This design was run with modified .lib files in place of the original ASAP7 PDK's. Gate delays, capacitances and power were changed (see the excerpt below), so these are not the results of the original ASAP7. The PDK's .lef, .gds and wire RC files are unchanged.

[src/rtl/hwpe_engine_stream_tracker.sv]
// Output-completion tracker: counts per-stream output beats against a programmed length, drives tail strobes,
// and pulses done once all streams and the kernel have finished. State and flags register in one cycle; never stalls streams.
module hwpe_engine_stream_tracker #(
    parameter int unsigned N_OUT  = 2,
    parameter int unsigned CNT_W  = 32,
    parameter int unsigned DATA_W = 32,
    parameter int unsigned WDOG_W = 16,
    localparam int unsigned STRB_W = DATA_W / 8,
    localparam int unsigned TAIL_W = (STRB_W > 1) ? $clog2(STRB_W) : 1
) (
    input  logic                      clk_i,
    input  logic                      rst_ni,
    input  logic                      clear_i,
    input  logic                      start_i,
    input  logic [CNT_W-1:0]          len_i,
    input  logic [TAIL_W-1:0]         tail_bytes_i,
    input  logic [WDOG_W-1:0]         wdog_limit_i,
    input  logic [N_OUT-1:0]          out_valid_i,
    input  logic [N_OUT-1:0]          out_ready_i,
    input  logic                      kernel_done_i,
    input  logic                      kernel_ready_i,
    input  logic                      kernel_idle_i,
    output logic [N_OUT*STRB_W-1:0]   strb_o,
    output logic [N_OUT*CNT_W-1:0]    cnt_o,
    output logic                      ready_o,
    output logic                      busy_o,
    output logic                      done_o,
    output logic                      err_overrun_o,
    output logic                      err_stall_o
);

    localparam logic [1:0] ST_IDLE  = 2'd0;
    localparam logic [1:0] ST_RUN   = 2'd1;
    localparam logic [1:0] ST_DRAIN = 2'd2;
    localparam logic [1:0] ST_DONE  = 2'd3;

    logic [1:0]        state_q, state_d;
    logic [CNT_W-1:0]  cnt_q [N_OUT];
    logic [CNT_W-1:0]  cnt_d [N_OUT];
    logic [CNT_W-1:0]  len_q, len_d;
    logic [TAIL_W-1:0] tail_q, tail_d;
    logic [WDOG_W-1:0] wlim_q, wlim_d;
    logic [WDOG_W-1:0] wdog_q, wdog_d;
    logic              done_seen_q, done_seen_d;
    logic              err_ovr_q, err_ovr_d;
    logic              err_stall_q, err_stall_d;
    logic              ready_q, ready_d;

    logic [N_OUT-1:0]  hs;
    logic [N_OUT-1:0]  at_len;
    logic              active;
    logic              any_hs;
    logic              all_at_len;
    logic              wdog_hit;
    logic [STRB_W-1:0] tail_mask;

    always_comb begin
        hs         = out_valid_i & out_ready_i;
        active     = (state_q == ST_RUN) || (state_q == ST_DRAIN);
        for (int i = 0; i < N_OUT; i++) begin
            at_len[i] = (cnt_q[i] == len_q);
        end
        all_at_len = &at_len;
        any_hs     = |hs;
        wdog_hit   = active && (wlim_q != '0) && (wdog_q == wlim_q - WDOG_W'(1));
        tail_mask  = (STRB_W'(1) << tail_q) - STRB_W'(1);
    end

    always_comb begin
        state_d     = state_q;
        len_d       = len_q;
        tail_d      = tail_q;
        wlim_d      = wlim_q;
        wdog_d      = wdog_q;
        done_seen_d = done_seen_q;
        err_ovr_d   = err_ovr_q;
        err_stall_d = err_stall_q;
        for (int i = 0; i < N_OUT; i++) begin
            cnt_d[i] = cnt_q[i];
        end
        ready_d = (state_q == ST_IDLE) && (kernel_ready_i || kernel_idle_i);

        if (clear_i) begin
            state_d     = ST_IDLE;
            wdog_d      = '0;
            done_seen_d = 1'b0;
            err_ovr_d   = 1'b0;
            err_stall_d = 1'b0;
            for (int i = 0; i < N_OUT; i++) begin
                cnt_d[i] = '0;
            end
        end else begin
            case (state_q)
                ST_IDLE: begin
                    if (start_i) begin
                        state_d     = ST_RUN;
                        len_d       = len_i;
                        tail_d      = tail_bytes_i;
                        wlim_d      = wdog_limit_i;
                        done_seen_d = 1'b0;
                        err_ovr_d   = 1'b0;
                        err_stall_d = 1'b0;
                        for (int i = 0; i < N_OUT; i++) begin
                            cnt_d[i] = '0;
                        end
                    end
                end
                ST_RUN: begin
                    // A stall abort still passes through DONE so the controller sees done_o.
                    if (wdog_hit) begin
                        state_d     = ST_DONE;
                        err_stall_d = 1'b1;
                    end else if (all_at_len) begin
                        state_d = ST_DRAIN;
                    end
                end
                ST_DRAIN: begin
                    if (wdog_hit) begin
                        state_d     = ST_DONE;
                        err_stall_d = 1'b1;
                    end else if (done_seen_q) begin
                        state_d = ST_DONE;
                    end
                end
                ST_DONE: begin
                    state_d = ST_IDLE;
                end
                default: begin
                    state_d = ST_IDLE;
                end
            endcase

            if (active) begin
                done_seen_d = done_seen_q | kernel_done_i;
                for (int i = 0; i < N_OUT; i++) begin
                    if (hs[i]) begin
                        if (cnt_q[i] < len_q) begin
                            cnt_d[i] = cnt_q[i] + CNT_W'(1);
                        end else begin
                            err_ovr_d = 1'b1;
                        end
                    end
                end
            end

            if (!active || (state_d != state_q) || any_hs) begin
                wdog_d = '0;
            end else begin
                wdog_d = wdog_q + WDOG_W'(1);
            end
        end
    end

    always_ff @(posedge clk_i or negedge rst_ni) begin
        if (!rst_ni) begin
            state_q     <= ST_IDLE;
            len_q       <= '0;
            tail_q      <= '0;
            wlim_q      <= '0;
            wdog_q      <= '0;
            done_seen_q <= 1'b0;
            err_ovr_q   <= 1'b0;
            err_stall_q <= 1'b0;
            ready_q     <= 1'b0;
            for (int i = 0; i < N_OUT; i++) begin
                cnt_q[i] <= '0;
            end
        end else begin
            state_q     <= state_d;
            len_q       <= len_d;
            tail_q      <= tail_d;
            wlim_q      <= wlim_d;
            wdog_q      <= wdog_d;
            done_seen_q <= done_seen_d;
            err_ovr_q   <= err_ovr_d;
            err_stall_q <= err_stall_d;
            ready_q     <= ready_d;
            for (int i = 0; i < N_OUT; i++) begin
                cnt_q[i] <= cnt_d[i];
            end
        end
    end

    // Only the last beat of a non-empty job gets a partial strobe.
    for (genvar gi = 0; gi < N_OUT; gi++) begin : g_out
        assign cnt_o[gi*CNT_W +: CNT_W] = cnt_q[gi];
        assign strb_o[gi*STRB_W +: STRB_W] =
            ((len_q != '0) && (tail_q != '0) && (cnt_q[gi] == len_q - CNT_W'(1))) ? tail_mask : '1;
    end

    assign ready_o       = ready_q;
    assign busy_o        = active;
    assign done_o        = (state_q == ST_DONE);
    assign err_overrun_o = err_ovr_q;
    assign err_stall_o   = err_stall_q;

endmodule

[config.mk]
export PLATFORM = asap7
export DESIGN_NAME = hwpe_engine_stream_tracker
export DESIGN_NICKNAME = d
export VERILOG_FILES = /design/src/rtl/hwpe_engine_stream_tracker.sv
export SDC_FILE = /design/constraint.sdc
export NUM_CORES = 1
export LEC_CHECK = 0
export ABC_AREA = 1
export BUFFER_PORTS_ARGS = -buffer_cell BUFx2_ASAP7_75t_R
export CELL_PAD_IN_SITES_DETAIL_PLACEMENT = 0
export CELL_PAD_IN_SITES_GLOBAL_PLACEMENT = 1
export CORE_MARGIN = 2.5
export CORE_UTILIZATION = 45
export CORNER = WC
export DETAILED_ROUTE_END_ITERATION = 8
export PLACE_DENSITY_LB_ADDON = 0.25
export SLEW_MARGIN = 5
export SYNTH_ARGS = -nofsm -noshare
export SYNTH_HDL_FRONTEND = slang
export SYNTH_SLANG_ARGS = --single-unit
export WC_NLDM_LIB_FILES = /design/modified/asap7sc7p5t_AO_RVT_SS_nldm_211120.lib /design/modified/asap7sc7p5t_INVBUF_RVT_SS_nldm_220122.lib /design/modified/asap7sc7p5t_OA_RVT_SS_nldm_211120.lib /design/modified/asap7sc7p5t_SIMPLE_RVT_SS_nldm_211120.lib /design/modified/asap7sc7p5t_SEQ_RVT_SS_nldm_220123.lib
[constraint.sdc]
# times in ps, capacitances in fF
create_clock -name clk_i -period 950 [get_ports clk_i]
set_clock_uncertainty 20 [all_clocks]
set_input_delay 237.5 -clock clk_i [delete_from_list [all_inputs] [get_ports clk_i]]
set_output_delay 237.5 -clock clk_i [all_outputs]
set_load 5 [all_outputs]
[asap7_excerpts/config.mk]
# Some lines of asap7/config.mk
# The design's config.mk overrides what is set with ?=.
export DONT_USE_CELLS          = *x1p*_ASAP7* *xp*_ASAP7*
export DONT_USE_CELLS          += SDF* ICG*
export MIN_ROUTING_LAYER       ?= M2
export MIN_CLK_ROUTING_LAYER   ?= M4
export MAX_ROUTING_LAYER       ?= M7
[asap7_excerpts/tech.lef]
# Some lines of asap7/lef/asap7_tech_1x_201209.lef
LAYER M2
  TYPE ROUTING ;
  DIRECTION HORIZONTAL ;
  WIDTH 0.018 ;
  PITCH 0.045 0.036 ;
END M2
LAYER M3
  TYPE ROUTING ;
  DIRECTION VERTICAL ;
  PITCH 0.036 ;
  WIDTH 0.018 ;
END M3
LAYER M4
  TYPE ROUTING ;
  DIRECTION HORIZONTAL ;
  PITCH 0.048 ;
  WIDTH 0.024 ;
END M4
LAYER M5
  TYPE ROUTING ;
  DIRECTION VERTICAL ;
  PITCH 0.048 ;
  WIDTH 0.024 ;
END M5
LAYER M6
  TYPE ROUTING ;
  DIRECTION HORIZONTAL ;
  PITCH 0.064 ;
  WIDTH 0.032 ;
END M6
LAYER M7
  TYPE ROUTING ;
  DIRECTION VERTICAL ;
  PITCH 0.064 ;
  WIDTH 0.032 ;
  TYPE ROUTING ;
  DIRECTION VERTICAL ;
END M7
# Some lines of asap7/lef/asap7sc7p5t_28_R_1x_220121a.lef
SITE asap7sc7p5t
  CLASS CORE ;
  SIZE 0.054 BY 0.270 ;
END asap7sc7p5t
[asap7_excerpts/setRC.tcl]
# Some lines of asap7/setRC.tcl
# kohm/um and fF/um, for estimates until the routed wires are extracted.
set_layer_rc -layer M2 -resistance 4.62311E-02 -capacitance 1.84542E-01
set_layer_rc -layer M3 -resistance 3.63251E-02 -capacitance 1.53955E-01
set_layer_rc -layer M4 -resistance 2.03083E-02 -capacitance 1.89434E-01
set_layer_rc -layer M5 -resistance 1.93005E-02 -capacitance 1.71593E-01
set_layer_rc -layer M6 -resistance 1.18619E-02 -capacitance 1.76146E-01
set_layer_rc -layer M7 -resistance 1.25311E-02 -capacitance 1.47030E-01
set_wire_rc -signal -resistance 3.23151E-02 -capacitance 1.73323E-01
set_wire_rc -clock -resistance 5.13971E-02 -capacitance 1.44549E-01
[asap7_excerpts/modified/cells.lib]
/* Modified .lib (not the original ASAP7 values) */
/* An excerpt, not the whole library; the values are the modified ones that the flow read. Cells:
   for some kinds of gate, the type with the most total area after synthesis of run 1. Some cells of
   the worst setup path after synthesis of run 1 are included. Delay tables are given for some arcs
   of that path, cut to the rows and columns near its slews and loads. Where several tables fit an
   arc's edges, the slowest sets its delay; tables that set no delay on this path are left out. The
   other tables are samples, cut to their first index points. Units and nominal conditions, the same
   in each file, are given once. Other cells, attributes and tables are omitted. */
/* /design/modified/asap7sc7p5t_AO_RVT_SS_nldm_211120.lib (modified) */
library (asap7sc7p5t_AO_RVT_SS_nldm_211120) {
  delay_model : table_lookup;
  capacitive_load_unit (1,ff);
  leakage_power_unit : "1pW";
  time_unit : "1ps";
  voltage_unit : "1V";
  nom_voltage : 0.63;
  lu_table_template (delay_template_7x7_x1) {
    variable_1 : input_net_transition;
    variable_2 : total_output_net_capacitance;
  }
  cell (AO21x1_ASAP7_75t_R) {
    area : 0.08748;
    leakage_power () {
      value : 1914.68;
    }
    pin (Y) {
      direction : output;
      function : "(A1 * A2) + (B)";
      timing () {
        related_pin : "A1";
        timing_sense : positive_unate;
        timing_type : combinational;
        cell_rise (delay_template_7x7_x1) {
          index_1 ("5, 10, 20");
          index_2 ("0.72, 1.44, 2.88");
          values ( \
            "30.4177, 36.8904, 48.8156", \
            "31.9743, 38.4508, 50.3743", \
            "34.9849, 41.4191, 53.3465" \
          );
        }
      }
    }
    pin (A1) {
      direction : input;
      capacitance : 0.704873;
    }
    pin (A2) {
      direction : input;
      capacitance : 0.723705;
    }
    pin (B) {
      direction : input;
      capacitance : 0.724923;
    }
  }
}
/* /design/modified/asap7sc7p5t_INVBUF_RVT_SS_nldm_220122.lib (modified) */
library (asap7sc7p5t_INVBUF_RVT_SS_nldm_211120) {
  lu_table_template (delay_template_7x7_x1) {
    variable_1 : input_net_transition;
    variable_2 : total_output_net_capacitance;
  }
  cell (BUFx2_ASAP7_75t_R) {
    area : 0.0729;
    leakage_power () {
      value : 3866.09;
    }
    pin (Y) {
      direction : output;
      function : "A";
      timing () {
        related_pin : "A";
        timing_sense : positive_unate;
        timing_type : combinational;
        cell_rise (delay_template_7x7_x1) {
          index_1 ("5, 10, 20");
          index_2 ("1.44, 2.88, 5.76");
          values ( \
            "25.8715, 31.4871, 41.7273", \
            "27.8825, 33.5231, 43.658", \
            "31.6908, 37.2806, 47.5303" \
          );
        }
      }
    }
    pin (A) {
      direction : input;
      capacitance : 0.521695;
    }
  }
  cell (INVx1_ASAP7_75t_R) {
    area : 0.04374;
    leakage_power () {
      value : 693.015;
    }
    pin (Y) {
      direction : output;
      function : "!A";
    }
    pin (A) {
      direction : input;
      capacitance : 0.578766;
    }
  }
  cell (INVx2_ASAP7_75t_R) {
    area : 0.05832;
    pin (Y) {
      direction : output;
      function : "!A";
      timing () {
        related_pin : "A";
        timing_sense : negative_unate;
        timing_type : combinational;
        cell_rise (delay_template_7x7_x1) {
          index_1 ("40, 80, 160");
          index_2 ("2.88, 5.76, 11.52");
          values ( \
            "39.3248, 54.6084, 82.2973", \
            "52.6247, 74.1458, 105.604", \
            "69.6397, 99.5914, 143.914" \
          );
        }
      }
    }
    pin (A) {
      direction : input;
      capacitance : 1.10936;
    }
  }
}
/* /design/modified/asap7sc7p5t_OA_RVT_SS_nldm_211120.lib (modified) */
library (asap7sc7p5t_OA_RVT_SS_nldm_211120) {
  lu_table_template (delay_template_7x7_x1) {
    variable_1 : input_net_transition;
    variable_2 : total_output_net_capacitance;
  }
  cell (OA21x2_ASAP7_75t_R) {
    area : 0.10206;
    leakage_power () {
      value : 3518.91;
    }
    pin (Y) {
      direction : output;
      function : "(A1 * B) + (A2 * B)";
      timing () {
        related_pin : "A1";
        timing_sense : positive_unate;
        timing_type : combinational;
        cell_rise (delay_template_7x7_x1) {
          index_1 ("5, 10");
          index_2 ("1.44, 2.88, 5.76");
          values ( \
            "32.6131, 38.8795, 49.8167", \
            "34.2667, 40.5417, 51.4825" \
          );
        }
      }
    }
    pin (A1) {
      direction : input;
      capacitance : 0.687427;
    }
    pin (A2) {
      direction : input;
      capacitance : 0.727518;
    }
    pin (B) {
      direction : input;
      capacitance : 0.712355;
    }
  }
}
/* /design/modified/asap7sc7p5t_SIMPLE_RVT_SS_nldm_211120.lib (modified) */
library (asap7sc7p5t_SIMPLE_RVT_SS_nldm_211120) {
  lu_table_template (delay_template_7x7_x1) {
    variable_1 : input_net_transition;
    variable_2 : total_output_net_capacitance;
  }
  power_lut_template (power_template_7x7_x1) {
    variable_1 : input_transition_time;
    variable_2 : total_output_net_capacitance;
  }
  cell (AND2x2_ASAP7_75t_R) {
    area : 0.08748;
    leakage_power () {
      value : 2484.31;
    }
    pin (Y) {
      direction : output;
      function : "(A * B)";
      timing () {
        related_pin : "A";
        timing_sense : positive_unate;
        timing_type : combinational;
        cell_rise (delay_template_7x7_x1) {
          index_1 ("5, 10, 20");
          index_2 ("1.44, 2.88");
          values ( \
            "43.3473, 52.039", \
            "45.5317, 54.2191", \
            "49.5446, 58.2049" \
          );
        }
      }
    }
    pin (A) {
      direction : input;
      capacitance : 0.545945;
    }
    pin (B) {
      direction : input;
      capacitance : 0.598273;
    }
  }
  cell (MAJx2_ASAP7_75t_R) {
    area : 0.13122;
    leakage_power () {
      value : 4062.88;
    }
    pin (Y) {
      direction : output;
      function : "(A * B) + (A * C) + (B * C)";
      timing () {
        related_pin : "A";
        timing_sense : positive_unate;
        timing_type : combinational;
        cell_rise (delay_template_7x7_x1) {
          index_1 ("5, 10");
          index_2 ("1.44, 2.88, 5.76");
          values ( \
            "37.4178, 44.3674, 56.4021", \
            "39.2178, 46.148, 58.1974" \
          );
        }
      }
    }
    pin (A) {
      direction : input;
      capacitance : 0.661497;
    }
    pin (B) {
      direction : input;
      capacitance : 1.24501;
    }
    pin (C) {
      direction : input;
      capacitance : 1.05032;
    }
  }
  cell (NAND2x1_ASAP7_75t_R) {
    area : 0.08748;
    leakage_power () {
      value : 1356.47;
    }
    pin (Y) {
      direction : output;
      function : "(!A) + (!B)";
      timing () {
        related_pin : "A";
        timing_sense : negative_unate;
        timing_type : combinational;
        cell_fall (delay_template_7x7_x1) {
          index_1 ("20, 40, 80, 160");
          index_2 ("0.72, 1.44, 2.88");
          values ( \
            "14.5359, 17.9252, 24.2614", \
            "18.143, 22.2052, 29.4122", \
            "23.0924, 28.4584, 37.3043", \
            "28.5808, 36.2711, 48.228" \
          );
        }
      }
      internal_power () {
        related_pin : "B";
        rise_power (power_template_7x7_x1) {
          index_1 ("5, 10, 20");
          index_2 ("0.72, 1.44");
          values ( \
            "0.181156, 0.186822", \
            "0.173716, 0.180811", \
            "0.167938, 0.171765" \
          );
        }
      }
    }
    pin (A) {
      direction : input;
      capacitance : 1.03589;
    }
    pin (B) {
      direction : input;
      capacitance : 1.03538;
    }
  }
  cell (NOR2x1_ASAP7_75t_R) {
    area : 0.08748;
    leakage_power () {
      value : 2894.41;
    }
    pin (Y) {
      direction : output;
      function : "(!A * !B)";
      internal_power () {
        related_pin : "B";
        rise_power (power_template_7x7_x1) {
          index_1 ("5, 10");
          index_2 ("0.72, 1.44");
          values ( \
            "0.261432, 0.265237", \
            "0.254423, 0.258986" \
          );
        }
      }
    }
    pin (A) {
      direction : input;
      capacitance : 1.01542;
    }
    pin (B) {
      direction : input;
      capacitance : 1.03211;
    }
  }
  cell (NOR3x1_ASAP7_75t_R) {
    area : 0.16038;
    pin (Y) {
      direction : output;
      function : "(!A * !B * !C)";
      timing () {
        related_pin : "C";
        timing_sense : negative_unate;
        timing_type : combinational;
        cell_rise (delay_template_7x7_x1) {
          index_1 ("5, 10, 20");
          index_2 ("2.88, 5.76");
          values ( \
            "29.3911, 46.5313", \
            "30.936, 48.1005", \
            "33.3593, 50.5517" \
          );
        }
      }
    }
    pin (A) {
      direction : input;
      capacitance : 1.33558;
    }
    pin (B) {
      direction : input;
      capacitance : 1.29465;
    }
    pin (C) {
      direction : input;
      capacitance : 1.24592;
    }
  }
  cell (OR3x1_ASAP7_75t_R) {
    area : 0.08748;
    leakage_power () {
      value : 2187.17;
    }
    pin (Y) {
      direction : output;
      function : "(A) + (B) + (C)";
      timing () {
        related_pin : "A";
        timing_sense : positive_unate;
        timing_type : combinational;
        cell_fall (delay_template_7x7_x1) {
          index_1 ("10, 20");
          index_2 ("0.72, 1.44");
          values ( \
            "33.6305, 38.1621", \
            "35.4459, 39.9764" \
          );
        }
      }
    }
    pin (A) {
      direction : input;
      capacitance : 0.664507;
    }
    pin (B) {
      direction : input;
      capacitance : 0.618193;
    }
    pin (C) {
      direction : input;
      capacitance : 0.618823;
    }
  }
  cell (TIEHIx1_ASAP7_75t_R) {
    area : 0.04374;
    leakage_power () {
      value : 2.38118;
    }
    pin (H) {
      direction : output;
      function : "1";
    }
  }
  cell (XOR2x2_ASAP7_75t_R) {
    area : 0.16038;
    leakage_power () {
      value : 5233.53;
    }
    pin (Y) {
      direction : output;
      function : "(A * !B) + (!A * B)";
      timing () {
        related_pin : "A";
        timing_sense : negative_unate;
        timing_type : combinational;
        when : "B";
        cell_rise (delay_template_7x7_x1) {
          index_1 ("20, 40");
          index_2 ("1.44, 2.88, 5.76");
          values ( \
            "69.3161, 77.2284, 90.8728", \
            "77.4172, 85.3197, 98.9603" \
          );
        }
      }
    }
    pin (A) {
      direction : input;
      capacitance : 1.06754;
    }
    pin (B) {
      direction : input;
      capacitance : 1.13546;
    }
  }
}
/* /design/modified/asap7sc7p5t_SEQ_RVT_SS_nldm_220123.lib (modified) */
library (asap7sc7p5t_SEQ_RVT_SS_nldm_220123) {
  lu_table_template (delay_template_7x7) {
    variable_1 : input_net_transition;
    variable_2 : total_output_net_capacitance;
  }
  power_lut_template (passive_power_template_7x1) {
    variable_1 : input_transition_time;
  }
  cell (DFFASRHQNx1_ASAP7_75t_R) {
    area : 0.37908;
    leakage_power () {
      value : 8609.44;
    }
    pin (QN) {
      direction : output;
      function : "IQN";
      timing () {
        related_pin : "CLK";
        timing_sense : non_unate;
        timing_type : rising_edge;
        cell_fall (delay_template_7x7) {
          index_1 ("5, 10");
          index_2 ("2.88, 5.76");
          values ( \
            "119.478, 143.111", \
            "121.612, 145.229" \
          );
        }
      }
    }
    pin (CLK) {
      direction : input;
      capacitance : 0.611915;
      internal_power () {
        when : "(!D * !RESETN * !SETN * !QN)";
        rise_power (passive_power_template_7x1) {
          index_1 ("5, 10, 20");
          values ( \
            "0.286562, 0.28444, 0.281078" \
          );
        }
      }
    }
    pin (D) {
      direction : input;
      capacitance : 0.744214;
    }
    pin (RESETN) {
      direction : input;
      capacitance : 0.992675;
    }
    pin (SETN) {
      direction : input;
      capacitance : 1.44724;
    }
    ff (IQN,IQNN) {
      clear : "!SETN";
      clocked_on : "CLK";
      next_state : "!D";
      preset : "!RESETN";
    }
  }
}
The following results are with the modified .lib, not the original.
# Cells and area after synthesis of run 1, for the excerpt's cell types
# synth_cell_usage
lib_cell	n	total_area_um2
DFFASRHQNx1	136	51.555
NOR2x1	280	24.494
NAND2x1	178	15.571
XOR2x2	79	12.670
NOR3x1	52	8.340
OR3x1	85	7.436
AO21x1	71	6.211
OA21x2	55	5.613
INVx1	127	5.555
BUFx2	63	4.593
MAJx2	22	2.887
AND2x2	19	1.662
INVx2	26	1.516
TIEHIx1	1	0.044
other types (30)	310	42.151
all cells	1504	190.298

# Cell delays on the worst setup path before layout of run 1
# Ideal clock, no wire load.
# synth_launch
path_kind	register to output
launch_clock_arrival_ps	0.0
# synth_arcs
lib_cell	arc	edges	in_slew_ps	load_cap_fF	cell_delay_ps
DFFASRHQNx1	CLK->QN	rise->fall	0.0	3.61	123.3
INVx1	A->Y	fall->rise	77.0	3.99	85.8
NOR3x1	C->Y	rise->fall	110.2	2.14	53.3
INVx2	A->Y	fall->rise	52.9	3.24	45.7
NOR2x1	B->Y	rise->fall	54.7	1.94	30.2
NAND2x2	A->Y	fall->rise	30.6	6.16	39.3
NOR2x1	B->Y	rise->fall	55.5	2.68	34.8
INVx1	A->Y	fall->rise	44.3	1.04	36.1
NAND2x1	A->Y	rise->fall	42.2	2.70	28.9
XOR2x2	A->Y	fall->rise	34.6	1.04	73.0
NAND2x1	A->Y	rise->fall	24.8	0.66	15.1
OR3x1	A->Y	fall->fall	16.2	1.25	38.1
NOR3x1	C->Y	fall->rise	19.8	3.73	38.4
NAND2x1	B->Y	rise->fall	63.5	5.00	46.8
# synth_capture
t_arrival_ps	689.0
required_time_ps	692.5
setup_slack_ps	3.5

The following results are with the modified .lib, not the original.
==> metrics.cfg, run 1 <==
[run]
drv_cap = 0

[finish]
drive_gt1_frac = 0.329
final_area_um2 = 215
n_antenna_cell = 0
nets = 1834
stdcell_count = 1936
seqCellArea_um2 = 51.6
synthToLayoutAreaGrowth_pct = 12.8
fillers = 2337
multi_input_area_um2 = 122

[clock_network]
clk_pin_slew_ps = 29
h-tree-depth = 4
cts_made_buffers = 17
cts_tree = done
clkLatencyLatePin_ps = 149
cts.sinks = 136
cts_buffer_depth = 2
cts-root-buf = BUFx4

[synthesis]
yosys.area_share.xor_xnor = 0.125
async_reset_ff_frac = 1.00
ys_types = 44
synth_top_area_cell = DFFASRHQNx1
dominantRegCellSynth = DFFASRHQNx1
syn_inst = 1504
postSynthAreaPerCell_um2 = 0.127
synthTopCellsByArea = DFFASRHQNx1 27%, NOR2x1 13%, NAND2x1 8.2%
synthAdderAreaFrac = 0.0152
syn_area_um2 = 190
yosys_warnings = 1
synth-seq-area-share = 0.271
ys_seq_elements = 136
synth_compound_area_frac = 0.117
synth_comb_area_leader = simple AND/OR/NAND/NOR gates
synthSimpleGateAreaFrac = 0.384
post-synth-top-area-fraction = 0.271

[global_routing]
gr-total-overflow = 0
grt_usage = 0.0871
grt_pass1_wl_um = 7030
grt_pass1_vias = 12300
grt_max_degree = 77

[critical_path]
worstSetupEndpointType = primary output
cp-start-kind = flop
reg2reg_to = cnt_o[61]
ff2ff_path_depth = 14
crit_arrival_ps = 800
crit_chain = NAND2x2 > NOR2x2 > NAND3x2 > NOR2x2 > NAND2x2 > BUFx2 > AND2x2 > NOR3x1 > NAND2x1 > NOR3x1 > NAND3x1 > NOR3x1 > NAND3x1 > BUFx3
critPathRequiredTime_ps = 693
r2r-start = len_q[22]
path_common_cell = NOR3x1
cpPeakStageDelay_ps = 126
cp_slowest_cell = DFFASRHQNx1
critPathMaxFanout = 5
path_class = reg2out
r2r_slack_ps = 69

[timing]
final.min_clock_period_ps = 1058
hold_viol = 0
max_freq_ghz = 0.946
holdWs_ps = 80.1
post-route-period-util = 1.11
rsz0062_at_grt = yes
slew_viol_final = 0
max-slew-margin-rel = 0.212
worstMarginPinSlew_ps = 252
setup_viol = 6
fin_ws_ps = -108

[run_status]
violations = negative setup slack
status = finished with violations

[power_and_ir_drop]
powerDensity_nw_per_um2 = 2650
p_leak_nw = 4030
vdd_ir_drop_max_mv = 1.96

[detailed_routing]
wirelength_um = 4720
vias = 13500
drc = 0
post_drt_wl_per_cell_um = 2.44
firstDrtPassIters = 3
ant_nets = 0
dr.first_iter.drc_count = 264
viasPerCell = 6.95

[floorplanning]
core-area_um2 = 416
num_rows = 75
die_w_um = 25.6
die_area_um2 = 654
num_io_pins = 138
initial_core_util = 0.458
die_height_um = 25.6

[place]
portBuffers = 135
placed_cells = 1896
gp_congestion = 0.575
dpl_cell_area_um2 = 207
post-dp-hpwl_um = 3810

[min_path]
hold_class = in2async

how the worst max path moves through the flow:
stage | start | end | cells past startpoint
floorplan | len_q[18] | strb_o[3] | 13
global placement | len_q[6] | strb_o[5] | 14
detailed placement | len_q[6] | strb_o[5] | 14
CTS | len_q[0] | strb_o[6] | 14
global route | len_q[0] | strb_o[5] | 14
finish | len_q[0] | strb_o[5] | 14
synth_stat cells (19+ instances only):
cell type	n
XOR2x2	79
XNOR2x2	66
OAI21x1	41
BUFx2	63
MAJx2	22
OR3x1	85
AOI21x1	31
AO21x1	71
INVx2	26
DFFASRHQNx1	136
NOR3x1	52
NAND3x1	23
NOR2x1	280
OR4x1	24
AND2x2	19
NAND2x1	178
OA21x2	55
BUFx3	21
INVx1	127
layout by cell type (no fill, tap or decap), drive strengths merged:
cell / n
AND2: 19
OR3: 86
OR5: 5
OA21: 55
NAND2: 190
AO22: 1
OA211: 7
NOR2: 288
OR2: 18
AND3: 5
TIEHI: 138
XNOR2: 67
OR4: 24
DFFASRHQN: 136
OAI22: 3
NAND3: 24
NOR3: 63
CKINVDC: 5
XOR2: 81
OAI21: 41
AOI21: 31
AO21: 71
BUF: 236
OA22: 2
AOI22: 3
AND4: 2
INV: 163
MAJ: 22
layout make-up:
class                      count  share of cell area
sequential                   136               0.240
tie                          138              0.0281
clock buffer                  20              0.0191
timing repair buffer         216              0.0767
multi-input combinational   1108               0.570
clock inverter                12              0.0111
inverter                     156              0.0346
tap                          150              0.0204
cell families (layout without fill, tap and decap cells):
family,after synthesis,after routing
AND/OR/NAND/NOR,724,724
XOR/XNOR,148,148
adder cells (fa/ha/maj),22,22
other,1,138
flip-flops,136,136
buffers and inverters,259,404
AO/OA/AOI/OAI,214,214
stage by stage:
stage / setup WS, ps / power, mW / util / TNS [ps]
floorplan: 3.55 / 0.347 / - / 0
global placement: 17.3 / 0.369 / 0.499 / 0
global route: -150 / 0.585 / 0.517 / -861
detailed placement: 11.8 / 0.370 / 0.499 / 0
finish: -108 / 0.569 / 0.517 / -613
CTS: -123 / 0.571 / 0.516 / -719
registers in the layout, indices dropped and copies added, names as in the netlist:
name / cells
cnt_o: 64
done_seen_q: 1
err_overrun_o: 1
err_stall_o: 1
len_q: 32
ready_o: 1
state_q: 2
tail_q: 2
wdog_q: 16
wlim_q: 16
routing by layer:
metal  share of wire  GRT usage  routed length, um
M2              0.39      0.190               1820
M5             0.031     0.0217                146
M6                 0          0                  0
M3              0.50      0.179               2350
M4             0.085     0.0332                401
M7                 0          0                  0
report_power, final:
group          leakage [nW]  switching, mW  internal [mW]  total [mW]
clock network           198         0.0760          0.125       0.201
registers               585         0.0118          0.132       0.144
logic                  3250          0.108          0.113       0.224
critical path, delay by kind of cell, from the launching register on:
family                 cells  cell delay (ps)
DFF                        1              126
buffers and inverters      2               96
and+or+nand+nor           12              425
repair_timing:
action	in CTS	in global routing
setup buffers	5	3
hold endpoints to repair	0	0
endpoints found under the setup margin	6	6
resized for setup	11	5
hold buffers	0	0
pin swaps	14	9
Note: power is estimated with default switching activity, not from simulation.
==> inputs of run 2 (changes only) <==
Settings changed: CORE_UTILIZATION 45 to 49, SETUP_SLACK_MARGIN set to 5.0.
The following results are with the modified .lib, not the original.
==> metrics.cfg, run 2 (same netlist as run 1, synthesis figures left out) <==
[run_status]
status = finished with violations
violations = negative setup slack

[timing]
fin_ws_ps = -108  ; -0.824 ps
final.min_clock_period_ps = 1058  ; +0.824 ps
max-slew-margin-rel = 0.179  ; -0.0334
holdWs_ps = 66.4  ; -13.7 ps
hold_viol = 0  ; unchanged
slew_viol_final = 0  ; unchanged
post-route-period-util = 1.11  ; about the same
setup_viol = 6  ; unchanged
max_freq_ghz = 0.945  ; about the same
worstMarginPinSlew_ps = 263  ; +10.7 ps
rsz0062_at_grt = yes

[detailed_routing]
viasPerCell = 6.95  ; +0.11%
firstDrtPassIters = 4  ; +1
post_drt_wl_per_cell_um = 2.40  ; -1.5%
ant_nets = 0  ; unchanged
dr.first_iter.drc_count = 198  ; -25%
drc = 0  ; unchanged
wirelength_um = 4630  ; -1.8%
vias = 13400  ; -0.20%

[critical_path]
worstSetupEndpointType = primary output
critPathRequiredTime_ps = 693  ; about the same
crit_arrival_ps = 801  ; about the same
path_class = reg2out
reg2reg_to = cnt_o[31]
critPathLaunch = len_q[1]
r2r-start = len_q[13]
cp-start-kind = flop
critPathMaxFanout = 5  ; unchanged
r2r_slack_ps = 63  ; -6 ps
ff2ff_path_depth = 13  ; -1

[floorplanning]
die_w_um = 24.7  ; -3.4%
num_io_pins = 138  ; unchanged
core-area_um2 = 382  ; -8.0%
num_rows = 72  ; -4.0%
die_height_um = 24.7  ; -3.4%
die_area_um2 = 610  ; -6.6%
initial_core_util = 0.498  ; +0.0401

[finish]
final_util = 0.562  ; +0.0452
largest_register_ff_count = 64  ; unchanged
fillers = 2168  ; -7.2%
n_antenna_cell = 0  ; unchanged
multi_input_area_um2 = 122  ; unchanged
final_common_cell = NOR2x1
synthToLayoutAreaGrowth_pct = 12.8  ; unchanged
nets = 1834  ; unchanged
seqCellArea_um2 = 51.6  ; unchanged
stdcell_count = 1930  ; -0.31%
most-common-layout-cells = 279 x NOR2x1, 190 x BUFx2, 176 x NAND2x1
drive_gt1_frac = 0.329  ; unchanged

[clock_network]
cts.sinks = 136  ; unchanged
cts_buffer_depth = 2  ; unchanged
clk_pin_slew_ps = 30  ; about the same
cts_made_buffers = 17  ; unchanged
cts-root-buf = BUFx4
h-tree-depth = 4  ; unchanged
cts_tree = done
hold_buffers = 0  ; unchanged
clkLatencyLatePin_ps = 149  ; about the same

[place]
gp_congestion = 0.584  ; +1.5%
post-dp-hpwl_um = 3710  ; -2.6%
portBuffers = 135  ; unchanged
placed_cells = 1887  ; -0.47%

[min_path]
hold_class = in2async

[run]
drv_cap = 0  ; unchanged

[power_and_ir_drop]
powerDensity_nw_per_um2 = 2630  ; -0.67%
vdd_ir_drop_max_mv = 1.21  ; -38%
p_leak_nw = 4060  ; +0.63%

[global_routing]
grt_max_degree = 70  ; -9.1%
gr-total-overflow = 0  ; unchanged
grt_pass1_vias = 12200  ; -0.68%
grt_usage = 0.0904  ; +0.00327
grt_pass1_wl_um = 6880  ; -2.1%

## run 2: cell count changes in the layout (fill, tap and decap cells not counted), sizes merged
cell,before,now
CKINVDC,5,4
INV,163,165
BUF,236,235
## run 2: report_power, final
part	total [mW]	internal [mW]	leakage, nW	switching [mW]
sequential	0.145	0.132	585	0.0123
combinational	0.225	0.114	3280	0.108
clock	0.196	0.120	190	0.0756
total	0.565	0.366	4060	0.196
## run 2: worst max path at each step
stage,slack [ps],endpoint,cells past startpoint
finish,-108,strb_o[5],14
detailed placement,-9,strb_o[5],14
floorplan,30,strb_o[5],14
global placement,0.9,strb_o[5],14
CTS,-121,strb_o[6],14
global route,-153,strb_o[5],14
## run 2: per-layer routing
metal / global-route usage / routed length, um / vias to the layer above
M3: 0.186 / 2280 / 637
M5: 0.0278 / 169 / 0
M1: - / - / 5147
M7: 0 / 0 / -
M6: 0 / 0 / 0
M2: 0.192 / 1760 / 7531
M4: 0.0346 / 417 / 108
## run 2: layout make-up
cell class,instances,area share
tap,144,0.0196
timing repair buffer,216,0.0792
multi-input combinational,1108,0.570
tie,138,0.0281
clock inverter,13,0.0103
inverter,156,0.0347
sequential,136,0.240
clock buffer,19,0.0181
## run 2: repair_timing
item / in CTS / in global routing
endpoints found under the setup margin: 6 / 6
cloned: 0 / 0
gates resized for setup: 14 / 2
setup buffers: 8 / 2
pin swaps: 17 / 11
## run 2: through the flow
step | worst slack, ps | setup TNS [ps] | cell area, um^2 | total power, mW
after floorplan | 29.8 | 0 | 196 | 0.347
after detailed placement | -8.55 | -22.7 | 207 | 0.370
final | -108 | -623 | 215 | 0.565
after global placement | 0.889 | 0 | 207 | 0.369
after CTS | -121 | -690 | 214 | 0.567
after global routing | -153 | -879 | 215 | 0.582
## run 2: critical path, stage by stage (launching register included)
cell,delay (ps)
DFFASRHQNx1,128
NAND2x2,38
NOR2x2,38
NAND3x2,35
NOR2x2,32
NAND2x2,36
OR2x6,37
NOR2x2,16
NAND2x2,33
NOR2x2,33
NAND2x2,39
XOR2x1,62
NOR3x1,42
NAND3x1,29
BUFx3,46
==> inputs of run 3 (changes only) <==
--- a/config.mk
+++ b/config.mk
@@ -8,11 +8,10 @@
 export ABC_AREA = 1
 export BUFFER_PORTS_ARGS = -buffer_cell BUFx2_ASAP7_75t_R
-export CELL_PAD_IN_SITES_DETAIL_PLACEMENT = 0
-export CELL_PAD_IN_SITES_GLOBAL_PLACEMENT = 1
 export CORE_MARGIN = 2.5
-export CORE_UTILIZATION = 49
+export CORE_UTILIZATION = 60
 export CORNER = WC
 export DETAILED_ROUTE_END_ITERATION = 8
 export PLACE_DENSITY_LB_ADDON = 0.25
+export RECOVER_POWER = 25
 export SETUP_SLACK_MARGIN = 5.0
 export SLEW_MARGIN = 5
--- a/constraint.sdc
+++ b/constraint.sdc
@@ -4,3 +4,3 @@
 set_input_delay 237.5 -clock clk_i [delete_from_list [all_inputs] [get_ports clk_i]]
 set_output_delay 237.5 -clock clk_i [all_outputs]
-set_load 5 [all_outputs]
+set_load 1 [all_outputs]
The following results are with the modified .lib, not the original.
==> metrics.cfg, run 3 (same netlist as run 1, synthesis figures left out) <==
[power_and_ir_drop]
p_leak_nw = 4070  ; +0.46%
p_seq_frac = 0.249  ; -0.007
comb_power_share = 0.387  ; -0.011
vdd_ir_drop_max_mv = 1.45  ; +20%
powerDensity_nw_per_um2 = 2710  ; +2.8%
pwr-share-clk = 0.364  ; +0.018
cellInternalPower_uw = 387  ; +5.7%
switching_power_uw = 190  ; -2.9%
netSwitchingFraction = 0.327  ; -0.0188

[clock_network]
cts.sinks = 136  ; unchanged
cts_tree = done
clk_pin_slew_ps = 30  ; about the same
cts-root-buf = BUFx4
h-tree-depth = 4  ; unchanged
hold_buffers = 0  ; unchanged
cts_made_buffers = 17  ; unchanged
clkLatencyLatePin_ps = 143  ; -6 ps
cts_buffer_depth = 2  ; unchanged

[global_routing]
grt_pass1_wl_um = 6840  ; -0.57%
grt.busiest_layer = M3
grt_max_degree = 101  ; +44%
m4_usage = 0.0364  ; +0.00187
grt_pass1_vias = 12600  ; +3.5%
gr-total-overflow = 0  ; unchanged
m2_usage = 0.213  ; +0.0208
m3_usage = 0.216  ; +0.0307
grt_usage = 0.101  ; +0.0111

[detailed_routing]
wirelength_um = 4470  ; -3.5%
drc = 0  ; unchanged
vias = 13600  ; +1.5%
viasPerCell = 7.10  ; +2.2%
post_drt_wl_per_cell_um = 2.33  ; -2.9%
firstDrtPassIters = 4  ; unchanged
dr.first_iter.drc_count = 209  ; +5.6%
ant_nets = 0  ; unchanged

[critical_path]
path_class = reg2out
critPathBufInv = 2  ; +1
critPathMaxFanout = 4  ; -1
worstSetupEndpointType = primary output
critPathRequiredTime_ps = 693  ; about the same
crit_chain = NAND2x2 > NOR2x2 > BUFx6f > NAND2x2 > NOR2x1 > AND2x2 > NOR2x1 > XOR2x2 > NAND2x1 > NOR3x1 > NAND3x1 > NOR3x1 > NAND3x1 > BUFx3
crit_arrival_ps = 774  ; -27 ps
cpPeakStageDelay_ps = 128  ; about the same
cp_slowest_cell = DFFASRHQNx1
cp_top_family = simple AND/OR/NAND/NOR gates
cp-start-kind = flop

[finish]
final_util = 0.687  ; +0.126
largest_register_ff_count = 64  ; unchanged
most-common-layout-cells = 278 x NOR2x1, 199 x BUFx2, 176 x NAND2x1
final_common_cell = NOR2x1
final_area_um2 = 214  ; -0.16%
n_antenna_cell = 0  ; unchanged
nets = 1838  ; +0.22%
fillers = 1651  ; -24%
drive_gt1_frac = 0.330  ; +0.000935
stdcell_count = 1917  ; -0.67%
synthToLayoutAreaGrowth_pct = 12.6

[timing]
hold_viol = 0  ; unchanged
final.min_clock_period_ps = 1031  ; -27.1 ps
rsz0062_at_grt = yes
fin_ws_ps = -81.3  ; +27.1 ps
post-route-period-util = 1.09  ; -0.0285
max-slew-margin-rel = -1.27  ; -1.45
worstMarginPinSlew_ps = 725  ; +463 ps
max_freq_ghz = 0.970  ; +2.6%
setup_tns_ps = -451  ; +172 ps
slew_viol_final = 139  ; +139
setup_viol = 6  ; unchanged

[place]
gp_congestion = 0.597  ; +2.2%
post-dp-hpwl_um = 3570  ; -4.0%
placed_cells = 1866  ; -1.1%
portBuffers = 135  ; unchanged
dpl_cell_area_um2 = 206  ; -0.51%
pre_cts_slack_ps = 9.31  ; +17.9 ps

[run_status]
violations = max-slew violations, negative setup slack
status = finished with violations

[floorplanning]
num_rows = 65  ; -9.7%
core-area_um2 = 312  ; -18%
die_height_um = 22.8  ; -7.7%
initial_core_util = 0.610  ; +0.112
die_w_um = 22.8  ; -7.7%
die_area_um2 = 520  ; -15%
num_io_pins = 138  ; unchanged

[min_path]
hold_class = reg2reg

[run]
drv_cap = 0  ; unchanged

-- run 3: cell count changes in the layout (fill, tap and decap cells not counted), sizes merged --
cell / delta
BUF: +5
CKINVDC: -1
INV: -3
-- run 3: power by group through the flow --
stage                     clock network (mW)  registers [mW]  logic [mW]
final                                  0.211           0.145       0.224
after global routing                   0.217           0.145       0.231
after CTS                              0.212           0.144       0.222
after detailed placement                   0           0.147       0.220
after global placement                     0           0.147       0.218
after floorplan                            0           0.142       0.204
-- run 3: worst paths after layout --
path                       slack, ps           to         from  depth (start not counted)
min in group asynchronous        232    cnt_o[60]       rst_ni                          1
hold / removal                    89  err_stall_o  err_stall_o                          1
max in group asynchronous        132    cnt_o[34]       rst_ni                          2
setup reg to reg                  82    cnt_o[61]    len_q[22]                         14
setup / recovery                 -81    strb_o[1]     len_q[0]                         14
hold reg to reg                   89  err_stall_o  err_stall_o                          1
-- run 3: area by class of cell --
type	count	area, um^2	area share
sequential	136	51.6	0.241
tie	138	6.04	0.0282
inverter	156	7.41	0.0346
clock buffer	20	4.68	0.0218
tap	130	3.79	0.0177
multi-input combinational	1108	123	0.572
timing repair buffer	220	16.8	0.0783
clock inverter	9	1.56	0.00728
-- run 3: through the flow --
stage	power [mW]	hold slack, ps
after CTS	0.578	88.7
after floorplan	0.346	84.9
final	0.581	88.9
after detailed placement	0.367	88.8
after global placement	0.365	89.2
after global routing	0.594	94.0
-- run 3: per-layer routing --
layer  share of wire  routed length (um)
M3              0.52                2300
M5             0.033                 149
M4              0.11                 498
M6                 0                   0
M7                 0                   0
M2              0.34                1520
-- run 3: repair_timing --
| action | in CTS | in global routing |
|---|---|---|
| setup buffers | 14 | 8 |
| setup endpoints to repair | 6 | 6 |
| pin swaps | 13 | 14 |
| resized for setup | 10 | 11 |
-- run 3: worst register-to-register path, stage by stage, from the launching register on --
cell,delay (ps)
DFFASRHQNx1,130
BUFx2,64
INVx1,73
NOR2x1,40
OR3x1,56
NOR2x1,18
OA211x2,45
NOR2x1,17
NOR2x1,17
NOR2x1,32
NAND2x2,47
NOR2x2,55
INVx3,134
NOR2x1,59
NOR2x1,21
